`config.mk`:
```
export PLATFORM = ihp-sg13g2
export DESIGN_NAME = pmem_arbiter
export DESIGN_NICKNAME = d
export VERILOG_FILES = /design/src/rtl/pmem_arbiter.sv
export SDC_FILE = /design/constraint.sdc
export NUM_CORES = 1
export LEC_CHECK = 0
export ABC_AREA = 1
export BUFFER_PORTS_ARGS = -buffer_cell sg13g2_buf_4
export CAP_MARGIN = 20
export CORE_AREA = 18 18 449 452
export DETAILED_ROUTE_END_ITERATION = 6
export DIE_AREA = 0 0 467 470
export PLACE_DENSITY = 0.47
export SYNTH_ARGS = -nofsm -noshare
export SYNTH_HDL_FRONTEND = slang
export SYNTH_SLANG_ARGS = --single-unit
```
`constraint.sdc`:
```
create_clock -name clk -period 1.2 [get_ports clk]
set_input_delay 0.18 -clock clk [delete_from_list [all_inputs] [get_ports clk]]
set_output_delay 0.18 -clock clk [all_outputs]
set_load 0.01 [all_outputs]
```
`src/rtl/pmem_arbiter.sv`:
```
// pmem_arbiter: shares one line-wide physical memory port between the icache
// (line fills) and the dcache (line fills and writebacks). One transaction is
// in flight at a time. The winner gets a one-cycle resp pulse, and grants
// alternate between the two caches under contention.
module pmem_arbiter #(
    parameter int unsigned s_addr = 32,
    parameter int unsigned s_line = 256
) (
    input  logic              clk,
    input  logic              rst,

    // icache miss path
    input  logic [s_addr-1:0] i_pmem_address,
    input  logic              i_pmem_read,
    output logic [s_line-1:0] i_pmem_rdata,
    output logic              i_pmem_resp,

    // dcache miss path
    input  logic [s_addr-1:0] d_pmem_address,
    input  logic              d_pmem_read,
    input  logic              d_pmem_write,
    input  logic [s_line-1:0] d_pmem_wdata,
    output logic [s_line-1:0] d_pmem_rdata,
    output logic              d_pmem_resp,

    // memory / L2 side
    output logic [s_addr-1:0] mem_address,
    output logic              mem_read,
    output logic              mem_write,
    output logic [s_line-1:0] mem_wdata,
    input  logic [s_line-1:0] mem_rdata,
    input  logic              mem_resp
);

    typedef enum logic [2:0] {
        StIdle,
        StGrantI,
        StGrantD,
        StRespI,
        StRespD
    } state_e;

    state_e            state_q;
    logic              last_d_q;   // 1 when the dcache won the most recent grant
    logic              write_q;    // latched op of the granted transaction
    logic [s_addr-1:0] addr_q;
    logic [s_line-1:0] wdata_q;
    logic [s_line-1:0] line_q;     // last line captured from memory

    logic req_i;
    logic req_d;
    logic pick_d;

    // The memory side and both return paths are driven only from latched state.
    assign mem_address  = addr_q;
    assign mem_wdata    = wdata_q;
    assign i_pmem_rdata = line_q;
    assign d_pmem_rdata = line_q;

    // Request decode and arbitration pick: under contention, serve whoever did not go last.
    always_comb begin
        req_i  = i_pmem_read;
        req_d  = d_pmem_read | d_pmem_write;
        pick_d = req_d & (~req_i | ~last_d_q);
    end

    // Transaction sequencer: latch the winner, hold its strobe until mem_resp, then pulse resp.
    always_ff @(posedge clk) begin
        if (!rst) begin
            state_q     <= StIdle;
            last_d_q    <= 1'b0;
            write_q     <= 1'b0;
            addr_q      <= '0;
            wdata_q     <= '0;
            line_q      <= '0;
            mem_read    <= 1'b0;
            mem_write   <= 1'b0;
            i_pmem_resp <= 1'b0;
            d_pmem_resp <= 1'b0;
        end else begin
            i_pmem_resp <= 1'b0;
            d_pmem_resp <= 1'b0;
            unique case (state_q)
                StIdle: begin
                    if (req_i || req_d) begin
                        if (pick_d) begin
                            state_q   <= StGrantD;
                            last_d_q  <= 1'b1;
                            addr_q    <= d_pmem_address;
                            wdata_q   <= d_pmem_wdata;
                            // A simultaneous read+write is treated as a writeback.
                            write_q   <= d_pmem_write;
                            mem_read  <= ~d_pmem_write;
                            mem_write <= d_pmem_write;
                        end else begin
                            state_q   <= StGrantI;
                            last_d_q  <= 1'b0;
                            addr_q    <= i_pmem_address;
                            write_q   <= 1'b0;
                            mem_read  <= 1'b1;
                            mem_write <= 1'b0;
                        end
                    end
                end
                StGrantI, StGrantD: begin
                    if (mem_resp) begin
                        if (!write_q) begin
                            line_q <= mem_rdata;
                        end
                        mem_read    <= 1'b0;
                        mem_write   <= 1'b0;
                        i_pmem_resp <= (state_q == StGrantI);
                        d_pmem_resp <= (state_q == StGrantD);
                        state_q     <= (state_q == StGrantI) ? StRespI : StRespD;
                    end
                end
                // Resp cycle: no new grant, which forces an idle turnaround.
                StRespI, StRespD: begin
                    state_q <= StIdle;
                end
                default: begin
                    state_q <= StIdle;
                end
            endcase
        end
    end

    // The dcache must never request a fill and a writeback together.
    a_d_read_write_exclusive: assert property (
        @(posedge clk) disable iff (!rst) !(d_pmem_read && d_pmem_write)
    );

endmodule

```
* Word level (Yosys, flattened, before mapping)
Index checks and enable logic that the tools add are counted.
** Cells by class
- Equal/unequal tests :: 4
- Multiplexer cells :: 14
- Reductions and logical operators :: 10
- Bitwise logic cells :: 7
** Operators by type and width (count)
- 32-bit two-way mux :: 1
- 3-bit AND reduction :: 4
- 3-bit two-way mux :: 3
- 1-bit two-way mux :: 6
- 3-bit case mux with 2 select lines :: 1
- 2-bit inequality test (second input constant) :: 2
- 1-bit inverter :: 4
- 1-bit case mux with 2 select lines :: 2
- 2-bit AND reduction :: 2
- 3-bit by 1-bit equality test with 1-bit output (second input constant) :: 1
- 3-bit by 2-bit equality test with 1-bit output (second input constant) :: 1
- 3-bit logical NOT :: 1
- 2-bit two-way mux :: 1
- 1-bit OR :: 2
- 2-bit nonzero test :: 1
- 2-bit OR reduction :: 1
- 1-bit AND :: 1
- 1-bit logical OR :: 1
** Storage, ports and cells
- Register bits after elaboration :: 553
- Output and inout port bits :: 804
- Word-level logic and storage cells :: 45
- Input bits :: 582

* Depth between registers and ports, before layout
Gate-level depths: netlist of the first run.
- Word-level depth :: 6
- Depth in mapped cells :: 10
- Mapped depth without buffers :: 7

* Worst setup path before layout of the first run
No wires, ideal clock.
- Kind :: register -> register
- From :: register state_q[1]
- To :: register line_q[175] (netlist: d_pmem_rdata[175])
- Clock period less this slack :: 1.058 ns
- Library setup time :: 0.122 ns
- Required time :: 1.078 ns
- Setup slack :: 0.142 ns
- Stages on the path, launching flop included :: 11
- Path buffers :: 5
- Arrival :: 0.936 ns
- Cells stage by stage :: dfrbpq_1 -> buf_8 -> nor2_2 -> nand2_2 -> nand2_2 -> nand3_1 -> buf_4 -> buf_16 -> buf_16 -> buf_16 -> a21oi_2
** Between the ends
- Longest elaborated chain between the ends :: 3
- Elaborated cells on any way between the ends :: 4
- Classes of those cells :: 2 x eq/ne; 2 x reduce/logical
** RTL lines
- from (decl) :: line 43 : state_e state_q;
- from (signal assigned) :: line 70 : state_q <= StIdle;
- from (signal assigned) :: line 87 : state_q <= StGrantD;
- from (signal assigned) :: line 96 : state_q <= StGrantI;
- 3-bit by 1-bit equality test with 1-bit output or 3-bit by 2-bit equality test with 1-bit output (tied branches) :: line 83 : unique case (state_q)
- 2-bit OR reduction (*) :: line 83
- 3-bit AND reduction (no source line) (*)
- to (signal assigned) :: line 108 : line_q <= mem_rdata;
- to (decl) :: line 48 : logic [s_line-1:0] line_q;
Every way passes the cells marked *; elsewhere a longest branch is shown, timed or not.
A chain may end at the register's enable or synchronous reset.

* Worst setup path after layout of the first run
- From :: register state_q[1]
- To :: register line_q[193] (netlist: d_pmem_rdata[193])
Same word-level chain as after synthesis.

==> results of run 1 <==
[flip-flops by register name (all words and copies together), names as in the netlist]
signal,cells
write_q,1
d_pmem_resp,1
last_d_q,1
d_pmem_rdata,256
mem_read,1
i_pmem_resp,1
mem_address,32
state_q,3
mem_write,1
mem_wdata,256
[cells in the final DEF (no fill, tap or decap)]
cell / count
buf_4: 1431
tiehi: 553
dfrbpq_1: 550
o21ai_1: 545
dlygate4sd3_1: 540
inv_1: 524
a21oi_1: 486
buf_1: 181
buf_16: 141
a21oi_2: 99
buf_2: 94
buf_8: 92
nand2_1: 41
nor2_2: 4
nand2_2: 3
nand3_1: 3
dfrbpq_2: 3
nand2b_1: 2
nor2b_1: 2
nor3_2: 2
antennanp: 1
nand3b_1: 1
inv_16: 1
nor2_1: 1
nor3_1: 1
[final timing paths]
kind,endpoint
worst max-delay path,d_pmem_rdata[193]
worst min-delay path,mem_wdata[184]
worst max register to register,d_pmem_rdata[193]
worst min register to register,write_q
[power breakdown]
part           switching (µW)  internal, µW  total (µW)
logic                   12200         16000       28200
clock network            6260         11900       18100
registers                3290         32400       35700
total                   21800         60200       82000
[worst max-delay path: cells and delay by family (launching register included)]
family / cells / cell delay (ps)
buffers and inverters: 5 / 540
and+or+nand+nor: 4 / 320
DFF: 1 / 200
AOI/OAI and AO/OA: 1 / 70
[layout make-up]
type | instances | area [µm²]
Antenna cell | 1 | 5.443
Clock buffer | 98 | 4445
Clock inverter | 2 | 10.89
Fill cell | 10790 | 99920
Inverter | 523 | 2876
Multi-Input combinational cell | 1190 | 11290
Sequential cell | 553 | 27100
Tie cell | 553 | 4013
Timing Repair Buffer | 2381 | 35880
[stage by stage]
stage,cells,total power (µW)
5_1_grt,5300,85240
3_3_place_gp,4605,59690
6_report,5301,82000
2_1_floorplan,3267,44870
4_1_cts,5274,79790
3_5_place_dp,4610,59750
[repair_timing]
item                       in CTS  in global routing
pin swaps                      16                 39
gates resized for setup        54                133
hold endpoints to repair      508                  1
setup endpoints to repair     234                519
gates cloned                    0                  0
hold buffers                  539                  1
setup buffers                  28                 34
[cells by family (layout without fill, tap and decap cells)]
kind of cell / Yosys count / count (layout) / share of synthesized area
AOI/OAI and AO/OA: 1130 / 1130 / 0.2313
buffers and inverters: 971 / 3004 / 0.1720
DFF: 553 / 553 / 0.5862
other: 1 / 554 / 0.0001570
and+or+nand+nor: 60 / 60 / 0.01033
[layer usage]
metal   vias to the layer above  share of wire  track usage
Metal4                       16          0.023     0.003357
Metal1                    13610              -            -
Metal5                        -         0.0012    0.0002478
Metal3                      496           0.47       0.1980
Metal2                    12560           0.50       0.2690
==> out/metrics.yaml, run 1 <==
status: "finished with violations"
violations: "max-fanout violations, negative setup slack"
wl_per_cell_um: 38.71
hp-start: "d_pmem_wdata[184]"
viasPerCell: 5.033
clk_pin_slew_ps: 30
yosys-top-cells-area: "dfrbpq_1 (59%), o21ai_1 (11%), a21oi_1 (9.9%), inv_1 (6.1%), buf_1 (5.0%)"
drv_fanout: 1
grt_pass1_vias: 27790
grt_first_pass_wirelength_um: 269200
drc_errors: 0
cp_slowest_cell: "dfrbpq_2"
antenna_found_initial: 9
yosysSeqAreaShare: 0.5862
rsz0062_at_grt: "yes"
dr_wl_metal4_um: 4812
synth-seq-cells: 553
cts_buffers: 87
clk_latency_ps: 350
whs_ps: 48.17
synth_most_common_cell: "dfrbpq_1"
synth_area_leader_cell: "dfrbpq_1"
hold_path_depth: 3
num_io_pins: 1386
synth_top_area_frac: 0.5862
setup_viol: 188
core_area_um2: 185500
portBuffers: 1385
routed_wl_um: 205200
max_stage_delay_ps: 200
cts.path.max_buffers: 3
worstReg2RegStart: "state_q[1]"
skew_ps: 7.051
fmax_mhz: 790.1
cts_tree: "done"
path_cells: "nor2_2 > nand2_2 > nand2_2 > nand3_1 > buf_8 > buf_1 > buf_4 > buf_4 > buf_4 > a21oi_2"
dr_wl_metal3_um: 96700
synth_common_cells: "dfrbpq_1 (553), o21ai_1 (545), inv_1 (522)"
syn_inst: 2715
grt_use_total: 0.1162
tapCellCount: 0
die_y_um: 470
placed_area_um2: 70150
rrSetupSlack_ps: -70
ys_types: 21
leakage_uw: 7.148
synthFlopType: "dfrbpq_1"
required_ps: 1420
cpMostUsedCell: "buf_4"
gp_congestion: 0.6814
fin_crit_sh: 1.055
yosysWarnings: 1
drive_gt1_frac: 0.3528
die_w_um: 467
cts_root_buffer: "buf_16"
area_delta_synth_final_pct: 85.26
grt-ovfl-total: 0
min_path_type: "in -> reg"
final_nets: 5871
crit_fanout: 8
start_util: 0.2491
start_kind: "flop"
synth_area_per_cell_um2: 17.02
postRouteAntennaNets: 0
rr_worst_depth: 10
dp_hpwl_um: 175100
crit_start: "state_q[1]"
vdd_drop_max_mv: 14.63
syn-cell-area_um2: 46210
wl_metal2_um: 103400
crit_type: "reg -> reg"
drtIter0Drc: 1354
first_pass_iters: 5
cp.arrival_ps: 1490
relSlewSlack: 0.9000
finalHoldViolCount: 0
final_core_util: 0.4614
worst_slew_pin_slew_ps: 250.7
preCtsSetupSlack_ps: -206.7
dr_total_vias: 26680
std_cell_rows: 114
worst_slack_ps: -65.71
h-tree-depth: 4
fin_tns_setup_ps: -4389
drv_cap: 0
cts_num_sinks: 553
grt_max_degree: 17
dieArea_um2: 219500
crit_path_end_kind: "flop"
stdcell_area_um2: 85610
slew_viol_final: 0
fin_crit_ps: 1266
powerDensity_nw_per_um2: 957.8
Note: power is estimated with default switching activity, not from simulation.
==> inputs of run 2 (changes only) <==
PLACE_DENSITY = not set   (was 0.47)
==> run 2 against run 1 <==
The flow still finishes with violations (max-fanout violations, negative setup slack). Clock-buffer cell count did not move. Power up 3.6%. Via count increased by 9.7%. Sequential share of layout area is 0.77 points lower. Largest cell class unchanged.
==> out/metrics.yaml, run 2 (synthesis gave the netlist of run 1 again) <==
drv_cap: 0  # unchanged
dr_total_vias: 29270  # was 26,680
start_util: 0.2491  # unchanged
dp_hpwl_um: 177800  # was 175,100 µm
finalHoldViolCount: 0  # unchanged
p_total_uw: 84980  # was 82,000 µW
drv_fanout: 1  # unchanged
h-tree-depth: 4  # unchanged
cts_root_buffer: "buf_16"  # unchanged
std_cell_rows: 114  # unchanged
multi_input_area_um2: 11370  # was 11,290 µm²
cp_slowest_cell: "dfrbpq_2"  # unchanged
crit_fanout: 4  # was 8
die_y_um: 470  # unchanged
globalRoutemetal2Util: 0.2901  # was 0.2690
cp.arrival_ps: 1630  # was 1490 ps
grt-ovfl-total: 0  # unchanged
antenna_cells: 0  # was 1
cts.path.max_buffers: 3  # unchanged
cts_tree: "done"  # unchanged
area_delta_synth_final_pct: 89.88  # was 85.26%
required_ps: 1420  # about the same
fin_crit_ps: 1404  # was 1266 ps
fillers: 10120  # was 10,790
dieArea_um2: 219500  # unchanged
worst_slack_ps: -203.6  # was -65.71 ps
viasPerCell: 5.486  # was 5.033
clk_pin_slew_ps: 30  # about the same
mostFrequentLayoutCell: "buf_4"  # unchanged
final_nets: 5907  # was 5,871
slew_viol_final: 0  # unchanged
routed_wl_um: 225300  # was 205,200 µm
max_stage_delay_ps: 190  # was 200 ps
crit_path_end_kind: "flop"  # unchanged
grt_max_degree: 17  # unchanged
crit_type: "reg -> reg"  # unchanged
dr_wl_metal3_um: 99900  # was 96,700 µm
fmax_mhz: 712.5  # was 790.1 MHz
skew_ps: 13.57  # was 7.051 ps
cts_buffers: 87  # unchanged
rsz0062_at_grt: "yes"  # unchanged
critPathBufInv: 12  # was 5
gp_congestion: 0.6628  # was 0.6814
wl_metal2_um: 109500  # was 103,400 µm
num_io_pins: 1386  # unchanged
postRouteAntennaNets: 0  # unchanged
violations: "max-fanout violations, negative setup slack"  # unchanged
start_kind: "flop"  # unchanged
cts_num_sinks: 553  # unchanged
stdcell_area_um2: 87750  # was 85,610 µm²
vdd_drop_max_mv: 31.17  # was 14.63 mV
first_pass_iters: 5  # unchanged
grt_first_pass_wirelength_um: 288500  # was 269,200 µm
drc_errors: 0  # unchanged
seq_area_um2: 27100  # unchanged
wl_per_cell_um: 42.23  # was 38.71 µm
grt_use_total: 0.1241  # was 0.1162
final_core_util: 0.4730  # was 0.4614
powerDensity_nw_per_um2: 968.5  # was 957.8 nW/µm²
portBuffers: 1385  # unchanged
grt_pass1_vias: 29010  # was 27,790
drtIter0Drc: 2446  # was 1,354
clk_latency_ps: 360  # was 350 ps
cpMostUsedCell: "buf_1"  # was buf_4
dr_wl_metal4_um: 15070  # was 4812 µm
relSlewSlack: 0.9013  # was 0.9000
top_usage_layer: "Metal2"  # unchanged
drive_gt1_frac: 0.3556  # was 0.3528
path_cells: "nor2_2 > buf_1 > buf_1 > buf_1 > buf_1 > buf_1 > buf_1 > buf_1 > buf_1 > buf_1 > buf_1 > buf_2 > inv_1 > a21oi_1 > nor2b_1"  # was nor2_2 > nand2_2 > nand2_2 > nand3_1 > buf_8 > buf_1 > buf_4 > buf_4 > buf_4 > a21oi_2
min_path_type: "in -> reg"  # unchanged
placedCellCount: 4594  # was 4,610
die_w_um: 467  # unchanged
gr-usage-metal3: 0.2020  # was 0.1980
antenna_found_initial: 31  # was 9
leakage_uw: 7.178  # was 7.148 µW
fin_tns_setup_ps: -33600  # was -4389 ps
fin_crit_sh: 1.170  # was 1.055
final_cells: 5335  # was 5,301
cpLargestDelayFamily: "buffers and inverters"  # unchanged
grtUsagemetal4: 0.01166  # was 0.003357
core_area_um2: 185500  # unchanged
setup_viol: 512  # was 188
placed_area_um2: 69810  # was 70,150 µm²
status: "finished with violations"  # unchanged
tapCellCount: 0  # unchanged
layout_common_cells: "buf_4 (1,413), dlygate4sd3_1 (556), tiehi (553)"  # was buf_4 (1,431), tiehi (553), dfrbpq_1 (550)
worst_slew_pin_slew_ps: 247.5  # was 250.7 ps
-- run 2: per-stage QoR --
| stage | hold WS [ps] | setup slack (ps) |
|---|---|---|
| after floorplan | 277.7 | 142.2 |
| after global placement | 293.2 | -122.4 |
| after detailed placement | 299.3 | -262.3 |
| after CTS | 0.3615 | -118.9 |
| after global routing | -1.224 | -306.8 |
| final | 58.93 | -203.6 |
-- run 2: timing repair --
item                                    CTS  global route
pin swaps                                44            75
gates resized for setup                 215           162
endpoints found under the setup margin  459           543
hold buffers                            551             5
setup buffers                            63            48
hold endpoints to repair                519             5
-- run 2: where the power goes --
group          internal [µW]  total [µW]  switching, µW
logic                  17600       31100          13500
registers              32400       35800           3360
clock network          11900       18100           6230
-- run 2: worst reg2reg max path, stage delays in order, from the launching register on --
cell      delay (ps)
dfrbpq_2         190
nor2_2            90
buf_1             90
buf_1             70
buf_1             70
buf_1             70
buf_1             70
buf_1             70
buf_1             70
buf_1             70
buf_1             60
buf_1             70
buf_2             80
inv_1             40
a21oi_1           80
nor2b_1          100
-- run 2: final timing paths --
path                    startpoint                 to  slack [ps]  cells past startpoint
hold reg to reg   d_pmem_rdata[95]   d_pmem_rdata[95]         310                      2
hold / removal      mem_rdata[170]  d_pmem_rdata[170]          60                      3
setup / recovery        state_q[1]         state_q[0]        -200                     15
setup reg to reg        state_q[1]         state_q[0]        -200                     15
-- run 2: metal layers --
| layer | up-vias | part of all wire |
|---|---|---|
| Metal2 | 14080 | 0.49 |
| Metal5 | - | 0.0036 |
| Metal3 | 1408 | 0.44 |
| Metal1 | 13680 | - |
| Metal4 | 100 | 0.067 |
-- run 2: cell type report --
| type | instances | area share |
|---|---|---|
| sequential | 553 | 0.3088 |
| tie | 553 | 0.04574 |
| inverter | 523 | 0.03259 |
| clock inverter | 1 | 0.00006203 |
| clock buffer | 98 | 0.05066 |
| timing repair buffer | 2417 | 0.4326 |
| multi-input combinational | 1190 | 0.1295 |
==> inputs of run 3 (changes only) <==
CAP_MARGIN = 5   (was 20)
CTS_BUF_LIST = sg13g2_buf_4 sg13g2_buf_8   (was not set)
==> run 3 against run 2 <==
The flow still finishes with violations (max-fanout violations, negative setup slack). Sequential share of layout area is 1.2 points higher. Worst setup slack lost 88 ps. Non-clock buffer count up 6. Clock skew is 13 ps higher. Clock-buffer cell count is the same. Sequential cell count did not move.
==> out/metrics.yaml, run 3 (synthesis gave the netlist of run 1 again) <==
relSlewSlack: 0.9038  # was 0.9013
viasPerCell: 5.416  # was 5.486
leakage_uw: 7.259  # was 7.178 µW
worst_slack_ps: -291.4  # was -203.6 ps
cts_root_buffer: "buf_8"  # was buf_16
cp.arrival_ps: 1780  # was 1630 ps
placed_area_um2: 69810  # unchanged
drv_fanout: 1  # unchanged
grt_pass1_vias: 28810  # was 29,010
multi_input_area_um2: 11230  # was 11,370 µm²
crit_fanout: 8  # was 4
antenna_found_initial: 32  # was 31
fillers: 10520  # was 10,120
start_kind: "flop"  # unchanged
final_cells: 5345  # was 5,335
crit_path_end_kind: "flop"  # unchanged
placedCellCount: 4594  # unchanged
worst_slew_pin_slew_ps: 241.2  # was 247.5 ps
portBuffers: 1385  # unchanged
top_layer: "Metal5"  # unchanged
clk_pin_slew_ps: 40  # was 30 ps
routed_wl_um: 220700  # was 225,300 µm
final_nets: 5914  # was 5,907
core_area_um2: 185500  # unchanged
seq_area_um2: 27100  # unchanged
clk_latency_ps: 400  # was 360 ps
grt-ovfl-total: 0  # unchanged
dr_wl_metal3_um: 98890  # was 99,900 µm
wl_metal2_um: 108200  # was 109,500 µm
violations: "max-fanout violations, negative setup slack"  # unchanged
fin_crit_ps: 1491  # was 1404 ps
antenna_cells: 0  # unchanged
wl_per_cell_um: 41.30  # was 42.23 µm
dr_wl_metal4_um: 12940  # was 15,070 µm
crit_type: "reg -> reg"  # unchanged
start_util: 0.2491  # unchanged
drv_cap: 0  # unchanged
dr_total_vias: 28950  # was 29,270
vdd_drop_max_mv: 44.11  # was 31.17 mV
finalHoldViolCount: 0  # unchanged
fin_crit_sh: 1.243  # was 1.170
grt_first_pass_wirelength_um: 284700  # was 288,500 µm
drc_errors: 0  # unchanged
setup_viol: 497  # was 512
powerDensity_nw_per_um2: 907.1  # was 968.5 nW/µm²
tapCellCount: 0  # unchanged
fmax_mhz: 670.5  # was 712.5 MHz
postRouteAntennaNets: 0  # unchanged
gp_congestion: 0.6628  # unchanged
p_total_uw: 76550  # was 84,980 µW
layout_common_cells: "buf_4 (1,419), dlygate4sd3_1 (580), tiehi (553)"  # was buf_4 (1,413), dlygate4sd3_1 (556), tiehi (553)
cts.path.max_buffers: 3  # unchanged
dp_hpwl_um: 177800  # unchanged
drtIter0Drc: 2348  # was 2,446
cts_buffers: 88  # was 87
status: "finished with violations"  # unchanged
h-tree-depth: 4  # unchanged
rsz0062_at_grt: "yes"  # unchanged
preCtsSetupSlack_ps: -262.3  # unchanged
mostFrequentLayoutCell: "buf_4"  # unchanged
whs_ps: 82.34  # was 58.93 ps
skew_ps: 26.42  # was 13.57 ps
die_w_um: 467  # unchanged
drive_gt1_frac: 0.3439  # was 0.3556
required_ps: 1490  # was 1420 ps
first_pass_iters: 5  # unchanged
cts_tree: "done"  # unchanged
min_path_type: "in -> reg"  # unchanged
slew_viol_final: 0  # unchanged
die_y_um: 470  # unchanged
std_cell_rows: 114  # unchanged
num_io_pins: 1386  # unchanged
grt_use_total: 0.1226  # was 0.1241
grt_max_degree: 17  # unchanged
cts_num_sinks: 553  # unchanged
dieArea_um2: 219500  # unchanged
stdcell_area_um2: 84380  # was 87,750 µm²
area_delta_synth_final_pct: 82.60  # was 89.88%
[run 3: stage by stage]
step,setup TNS (ps),util
finish,-40580,0.4548
global route,-107970,0.4548
CTS,-18810,0.4442
detailed placement,-35250,0.3763
global placement,-20240,0.3761
floorplan,0,-
[run 3: final timing paths]
check                                    endpoint              from  slack (ps)  cells past startpoint
worst min register to register   d_pmem_rdata[95]  d_pmem_rdata[95]         310                      2
worst min-delay path            d_pmem_rdata[121]    mem_rdata[121]          80                      3
worst max-delay path             d_pmem_rdata[25]        state_q[2]        -290                     12
worst max register to register   d_pmem_rdata[25]        state_q[2]        -290                     12
[run 3: area by class of cell]
class / instances / share of cell area
Timing Repair Buffer: 2423 / 0.4365
Sequential cell: 553 / 0.3211
Inverter: 523 / 0.03391
Multi-Input combinational cell: 1190 / 0.1330
Clock buffer: 98 / 0.02739
Tie cell: 553 / 0.04756
Clock inverter: 5 / 0.0004515
[run 3: timing repair]
item / CTS / global route
hold buffers: 574 / 6
setup endpoints to repair: 479 / 640
setup buffers: 34 / 58
pin swaps: 13 / 34
resized for setup: 79 / 148
endpoints found under the hold margin: 545 / 10
[run 3: routing by layer]
layer   track usage  up-vias
Metal4     0.009657       98
Metal1            -    13690
Metal2       0.2874    13800
Metal5            0        -
Metal3       0.2011     1364
[run 3: worst max-delay path, cell delays in order (launching register included)]
cell and delay (ps):
dfrbpq_2 200, nor2_2 80, nand2_2 70, nand2_2 50, nand3_1 120, buf_8 140, buf_1 100, buf_8 80
buf_16 80, buf_2 110, buf_2 130, o21ai_1 130, a21oi_1 80
[run 3: where the power goes]
group	internal [µW]	total, µW	switching, µW
combinational	16500	29600	13100
clock	6030	11300	5250
sequential	32300	35700	3340
